### src/rtl/autoseller_pkg.sv
// Shared types and pricing for the autoseller vending controller.
// State codes are plain constants so legacy tools and waveforms see fixed encodings.
package autoseller_pkg;

    typedef logic [1:0] state_t;

    localparam state_t ST_IDLE     = 2'd0;
    localparam state_t ST_CREDIT   = 2'd1;
    localparam state_t ST_DISPENSE = 2'd2;

    typedef enum logic [1:0] {
        STATUS_OK           = 2'd0,
        STATUS_REFUND       = 2'd1,
        STATUS_INSUFFICIENT = 2'd2,
        STATUS_SOLD_OUT     = 2'd3
    } status_e;

    localparam int unsigned PRICE_STEP = 10;

    // The most expensive drink, PRICE_STEP*NUM_TYPES, must fit in the money datapath.
    function automatic int unsigned price(input int unsigned drink_type);
        return PRICE_STEP * (drink_type + 1);
    endfunction

endpackage

### src/rtl/autoseller_stock.sv
// Per-type stock counters with saturating decrement, restock-to-full and empty flags.
// Restock of a type overrides a same-cycle decrement of that type.
module autoseller_stock #(
    parameter int NUM_TYPES  = 4,
    parameter int STOCK_W    = 4,
    parameter int INIT_STOCK = 2**STOCK_W - 1,
    parameter int TYPE_W     = $clog2(NUM_TYPES)
) (
    input  logic                 clk,
    input  logic                 rst_n,
    input  logic                 dec_i,
    input  logic [TYPE_W-1:0]    dec_type_i,
    input  logic                 restock_i,
    input  logic [TYPE_W-1:0]    restock_type_i,
    output logic [NUM_TYPES-1:0] empty_o
);

    logic [STOCK_W-1:0] stock_q [NUM_TYPES];
    logic [STOCK_W-1:0] stock_d [NUM_TYPES];

    always_comb begin
        for (int t = 0; t < NUM_TYPES; t++) begin
            stock_d[t] = stock_q[t];
            if (restock_i && restock_type_i == TYPE_W'(t)) begin
                stock_d[t] = STOCK_W'(INIT_STOCK);
            end else if (dec_i && dec_type_i == TYPE_W'(t) && stock_q[t] != '0) begin
                stock_d[t] = stock_q[t] - 1'b1;
            end
        end
    end

    // NOTE: the counters are a small register array, not RAM, and are reset because vending starts from a known full stock.
    always_ff @(posedge clk or negedge rst_n) begin
        if (!rst_n) begin
            for (int t = 0; t < NUM_TYPES; t++) begin
                stock_q[t] <= STOCK_W'(INIT_STOCK);
            end
        end else begin
            for (int t = 0; t < NUM_TYPES; t++) begin
                stock_q[t] <= stock_d[t];
            end
        end
    end

    always_comb begin
        for (int t = 0; t < NUM_TYPES; t++) begin
            empty_o[t] = (stock_q[t] == '0);
        end
    end

endmodule

### src/rtl/autoseller_gen.sv
// Vending controller: accumulates coins, vends or refunds through a one-cycle DISPENSE state.
// All result outputs are registered and read zero outside their enable_o/err_o pulse.
module autoseller_gen
    import autoseller_pkg::*;
#(
    parameter int MONEY_W    = 8,
    parameter int NUM_TYPES  = 4,
    parameter int STOCK_W    = 4,
    parameter int INIT_STOCK = 2**STOCK_W - 1
) (
    input  logic                         clk,
    input  logic                         reset,
    input  logic                         enable_i,
    input  logic [MONEY_W-1:0]           money_i,
    input  logic                         select_i,
    input  logic [$clog2(NUM_TYPES)-1:0] drinktype_i,
    input  logic                         cancel_i,
    input  logic                         restock_i,
    output logic                         ready_o,
    output logic                         enable_o,
    output logic [MONEY_W-1:0]           change_o,
    output logic [$clog2(NUM_TYPES)-1:0] drink_o,
    output logic [1:0]                   status_o,
    output logic                         err_o
);

    localparam int TYPE_W = $clog2(NUM_TYPES);

    state_t              state_q,  state_d;
    logic [MONEY_W-1:0]  credit_q, credit_d;
    logic                enable_q, enable_d;
    logic                err_q,    err_d;
    logic [MONEY_W-1:0]  change_q, change_d;
    logic [TYPE_W-1:0]   drink_q,  drink_d;
    status_e             status_q, status_d;

    logic [NUM_TYPES-1:0] empty;
    logic                 sel_empty;
    logic                 stock_dec;
    logic [MONEY_W:0]     coin_sum;
    logic [MONEY_W-1:0]   price_sel;

    assign coin_sum  = {1'b0, credit_q} + {1'b0, money_i};
    assign price_sel = MONEY_W'(price(32'(drinktype_i)));

    // A type code with no counter behind it reads as sold out.
    always_comb begin
        sel_empty = 1'b1;
        for (int t = 0; t < NUM_TYPES; t++) begin
            if (drinktype_i == TYPE_W'(t)) begin
                sel_empty = empty[t];
            end
        end
    end

    // NOTE: every signal written here gets a default first, so no branch can leave a latch behind.
    always_comb begin
        state_d   = state_q;
        credit_d  = credit_q;
        enable_d  = 1'b0;
        err_d     = 1'b0;
        change_d  = '0;
        drink_d   = '0;
        status_d  = STATUS_OK;
        stock_dec = 1'b0;

        if (state_q == ST_DISPENSE) begin
            state_d  = ST_IDLE;
            credit_d = '0;
        end else if (cancel_i) begin
            // Cancel wins arbitration even in IDLE, where it simply has nothing to refund.
            if (state_q == ST_CREDIT) begin
                state_d  = ST_DISPENSE;
                enable_d = 1'b1;
                change_d = credit_q;
                status_d = STATUS_REFUND;
            end
        end else if (select_i) begin
            if (sel_empty) begin
                err_d    = 1'b1;
                status_d = STATUS_SOLD_OUT;
            end else if (credit_q < price_sel) begin
                err_d    = 1'b1;
                status_d = STATUS_INSUFFICIENT;
            end else begin
                state_d   = ST_DISPENSE;
                stock_dec = 1'b1;
                enable_d  = 1'b1;
                change_d  = credit_q - price_sel;
                drink_d   = drinktype_i;
            end
        end else if (enable_i) begin
            if (coin_sum[MONEY_W]) begin
                err_d    = 1'b1;
                status_d = STATUS_INSUFFICIENT;
            end else begin
                credit_d = coin_sum[MONEY_W-1:0];
                state_d  = (coin_sum[MONEY_W-1:0] != '0) ? ST_CREDIT : ST_IDLE;
            end
        end
    end

    // NOTE: clocked state uses non-blocking assignments so every flop samples pre-edge values.
    always_ff @(posedge clk or negedge reset) begin
        if (!reset) begin
            state_q  <= ST_IDLE;
            credit_q <= '0;
            enable_q <= 1'b0;
            err_q    <= 1'b0;
            change_q <= '0;
            drink_q  <= '0;
            status_q <= STATUS_OK;
        end else begin
            state_q  <= state_d;
            credit_q <= credit_d;
            enable_q <= enable_d;
            err_q    <= err_d;
            change_q <= change_d;
            drink_q  <= drink_d;
            status_q <= status_d;
        end
    end

    autoseller_stock #(
        .NUM_TYPES  (NUM_TYPES),
        .STOCK_W    (STOCK_W),
        .INIT_STOCK (INIT_STOCK),
        .TYPE_W     (TYPE_W)
    ) u_stock (
        .clk            (clk),
        .rst_n          (reset),
        .dec_i          (stock_dec),
        .dec_type_i     (drinktype_i),
        .restock_i      (restock_i),
        .restock_type_i (drinktype_i),
        .empty_o        (empty)
    );

    assign ready_o  = (state_q != ST_DISPENSE);
    assign enable_o = enable_q;
    assign err_o    = err_q;
    assign change_o = change_q;
    assign drink_o  = drink_q;
    assign status_o = status_q;

endmodule

### config.mk
export PLATFORM = ihp-sg13g2
export DESIGN_NAME = autoseller_gen
export DESIGN_NICKNAME = d
export VERILOG_FILES = /design/src/rtl/autoseller_pkg.sv /design/src/rtl/autoseller_stock.sv /design/src/rtl/autoseller_gen.sv
export SDC_FILE = /design/constraint.sdc
export NUM_CORES = 1
export LEC_CHECK = 0
export BUFFER_PORTS_ARGS = -buffer_cell sg13g2_buf_1
export CAP_MARGIN = 20
export CORE_MARGIN = 22
export CORE_UTILIZATION = 55
export DETAILED_ROUTE_END_ITERATION = 7
export PLACE_DENSITY = 0.77
export SYNTH_ARGS = -nofsm -noshare
export SYNTH_HDL_FRONTEND = slang
export SYNTH_SLANG_ARGS = --single-unit
### constraint.sdc
create_clock -name clk -period 1.7 [get_ports clk]
set_input_delay 0.085 -clock clk [delete_from_list [all_inputs] [get_ports clk]]
set_output_delay 0.085 -clock clk [all_outputs]
set_load 0.02 [all_outputs]
==> flow_summary.yaml <==
drt:
  wl_metal4_um: 126
  via_per_inst: 6.10
  metal3_wirelength_mm: 3.72
  first_iter_violations: 130
  ant_nets: 0
  wl_mm: 8.38
  metal2_length_mm: 4.51
  vias: 2399
  routed.top_layer: "Metal5"
  drc: 0
  first_pass_iters: 4
  post_drt_wl_per_cell_um: 21.3
sta:
  setup_tns_ns: 0
  skew_ns: 0.00402
  finalHoldViolCount: 0
  tightest_slew_ns: 0.254
  relSlewSlack_pct: 89.9
  slew_violations: 0
  rsz0062_at_grt: "yes"
  drv_fanout: 0
  finalSetupViolCount: 0
  post-route-period-util_pct: 99.4
  fmax_mhz: 592
  hold_slack_ns: 0.0839
  finalWorstPathRequiredPeriod_ns: 1.69
layout:
  n_antenna_cell: 0
  area_growth_syn_to_layout_pct: 10.3
  nFillCells: 445
  nets: 410
  final_util_pct: 62.1
  drive_above_1_share_pct: 7.89
synth:
  synth_top_area_share_pct: 40.6
  yosysMostFrequentCell: "o21ai_1"
  synthMuxAreaShare_pct: 2.00
  synthXorXnorAreaFrac_pct: 4.93
  syn-cell-area_mm2: 0.00471
  synth_fp_nets: 344
  yosys.area.top_type: "dfrbpq_1"
  synth-compound-area-share_pct: 18.6
  synth-simple-area-share_pct: 26.2
  avgSynthCellArea_um2: 14.4
  netlist-cell-type-count: 33
  synth_comb_area_leader: "simple AND/OR/NAND/NOR gates"
  ys_seq_area_share_pct: 40.6
  synth_commonest_cells: "o21ai_1 (48), nand2_1 (40), dfrbpq_1 (39)"
  yosys_warnings: 1
  synth_flop_cell: "dfrbpq_1"
  ys_ff_latch: 39
  synth.area.top_cells: "dfrbpq_1 (41%), o21ai_1 (9.2%), nand2_1 (6.2%)"
  syn_inst: 328
clock_tree:
  cts_max_path_buffers: 2
  cts.sinks: 39
  htreeDepth: 3
  cts-root-buf: "buf_4"
  cts_buffers: 9
  clock_latency_ns: 0.23
  tritoncts: "built"
  clk_pin_slew_ns: 0.04
  hold_buffers: 0
place:
  portBuffers: 30
  place_congestion: 0.491
  place_hpwl_mm: 6.51
pwr:
  power.switching_uw: 870
  switching_share_pct: 29.5
  power.total_mw: 2.95
  clockPowerShare_pct: 13.3
  power_frac_comb_pct: 31.9
  seqPwrFrac_pct: 54.8
  p_int_mw: 2.08
  ir_drop_v: 0.00360
  pwr_density_cell_mw_per_mm2: 569
  p_leak_nw: 221
global_routing:
  grt_max_degree: 9
  grt_pass1_vias: 2385
  grt_pass1_wl_mm: 13.4
  grt_use_total_pct: 6.44
  antenna_found_initial: 0
  grt_overflow_total: 0
worst_setup_path:
  path_cells: "nand3_1 -> and4_2 -> a22oi_1 -> nor4_2 -> o21ai_1 -> a221oi_1 -> buf_2 -> nand2_2 -> xor2_1 -> nor2_1"
  crit_path_end_kind: "flip-flop"
  startpoint_type: "flip-flop"
  setup.worst_path.end: "credit_q[2]$_DFFE_PN0P_"
  r2r-start: "credit_q[1]$_DFFE_PN0P_"
  startpoint: "credit_q[1]$_DFFE_PN0P_"
  worst_ep_arrival_time_ns: 1.79
  rr_worst_depth: 10
  r2r_slack_ns: 0.01
  reg2reg_to: "credit_q[2]$_DFFE_PN0P_"
  cp.required_ns: 1.80
  max_stage_delay_ns: 0.22
  critPathMaxFanout: 8
  crit_type: "reg -> reg"
  critPathSlowestCell: "dfrbpq_2"
job:
  max_cap_viol_count: 0
run_status:
  status: "finished, final reports clean"
die:
  num_tap_cells: 0
  start_util_pct: 56.3
  core_mm2: 0.00836
  die_x_um: 137
  rows: 24
  ios: 31
  die_h_um: 137
  die_area_mm2: 0.0186
hold_path:
  hp-class: "in -> reg"
  min-delay-start: "restock_i"
sequential cells by signal (all words and copies together) (netlist names):
name / cells
enable_o: 1
drink_o: 2
credit_q: 8
state_q: 2
err_o: 1
u_stock.stock_q: 16
status_o: 1
change_o: 8
placed cells by master (no fill, tap or decap), types with 2 or more instances in the layout:
cell | Yosys | final
buf_1 | 9 | 67
o21ai_1 | 48 | 48
nand2_1 | 40 | 39
dfrbpq_1 | 39 | 36
a21oi_1 | 24 | 24
nor2_1 | 23 | 22
inv_1 | 20 | 21
nand3_1 | 19 | 19
a22oi_1 | 11 | 11
xnor2_1 | 11 | 11
and2_1 | 10 | 10
nand4_1 | 9 | 9
buf_4 | 3 | 9
nor3_1 | 8 | 8
a21o_1 | 6 | 6
nand2_2 | 5 | 6
nand2b_1 | 7 | 6
nor2b_1 | 5 | 5
or2_1 | 5 | 5
xor2_1 | 5 | 5
buf_2 | 3 | 4
dfrbpq_2 | 0 | 3
nand3b_1 | 2 | 2
mux4_1 | 2 | 2
nor2_2 | 1 | 2
nor4_2 | 1 | 2
a221oi_1 | 2 | 2
nor4_1 | 3 | 2
buf_8 | 1 | 2
per-stage QoR:
stage / worst slack (ns) / area [um2] / instances
floorplan: 0.220 / 4710 / 328
global placement: 0.0840 / 4940 / 374
detailed placement: -0.0230 / 4940 / 374
CTS: 0.00905 / 5080 / 384
global route: -0.104 / 5190 / 393
finish: 0.0108 / 5190 / 393
critical path, delay by kind of cell, from the launching register on:
family          cells  cell delay [ns]
xor+xnor            1             0.11
flops               1             0.22
simple gates        5             0.57
buf+inv             1             0.18
compound gates      3             0.49
final cells by class:
| class | count | area (um2) | share of cell area [%] |
|---|---|---|---|
| Sequential cell | 39 | 1920 | 36.9 |
| Multi-Input combinational cell | 251 | 2460 | 47.4 |
| Clock inverter | 1 | 5.44 | 0.105 |
| Inverter | 20 | 109 | 2.10 |
| Clock buffer | 9 | 131 | 2.52 |
| Timing Repair Buffer | 73 | 570 | 11.0 |
power groups by stage:
stage / sequential (mW) / combinational, mW / clock, mW
after floorplan: 1.64 / 0.652 / 0
after global placement: 1.62 / 0.879 / 0
after detailed placement: 1.63 / 0.893 / 0
after CTS: 1.61 / 0.901 / 0.404
after global routing: 1.64 / 1.05 / 0.435
final: 1.62 / 0.943 / 0.391
what timing repair did:
item / CTS / global route
endpoints found under the setup margin: 5 / 32
pin swaps: 0 / 10
cloned: 0 / 0
gates resized for setup: 1 / 9
setup buffers: 0 / 9
cell families (layout without fill, tap and decap cells):
logic type                after synthesis  after routing
DFF                                    39             39
buffers and inverters                  38            103
muxes                                   3              3
xor gates and xnor gates               16             16
AOI/OAI and AO/OA                      91             91
and+or+nand+nor                       141            141
worst min-delay path by stage:
stage	end	slack (ns)	cells past startpoint
after floorplan	err_o$_DFF_PN0_	0.14	1
after global placement	u_stock.stock_q[3]$_DFFE_PN1P_	0.28	2
after detailed placement	u_stock.stock_q[3]$_DFFE_PN1P_	0.28	2
after CTS	err_o$_DFF_PN0_	0.07	2
after global routing	err_o$_DFF_PN0_	0.07	2
final	u_stock.stock_q[15]$_DFFE_PN1P_	0.08	2
routing by layer:
metal	track usage, %	vias to the layer above
Metal5	0	-
Metal4	0	2
Metal3	10.5	38
Metal2	15.9	1061
Metal1	-	1298
(Power assumes the default switching activity.)
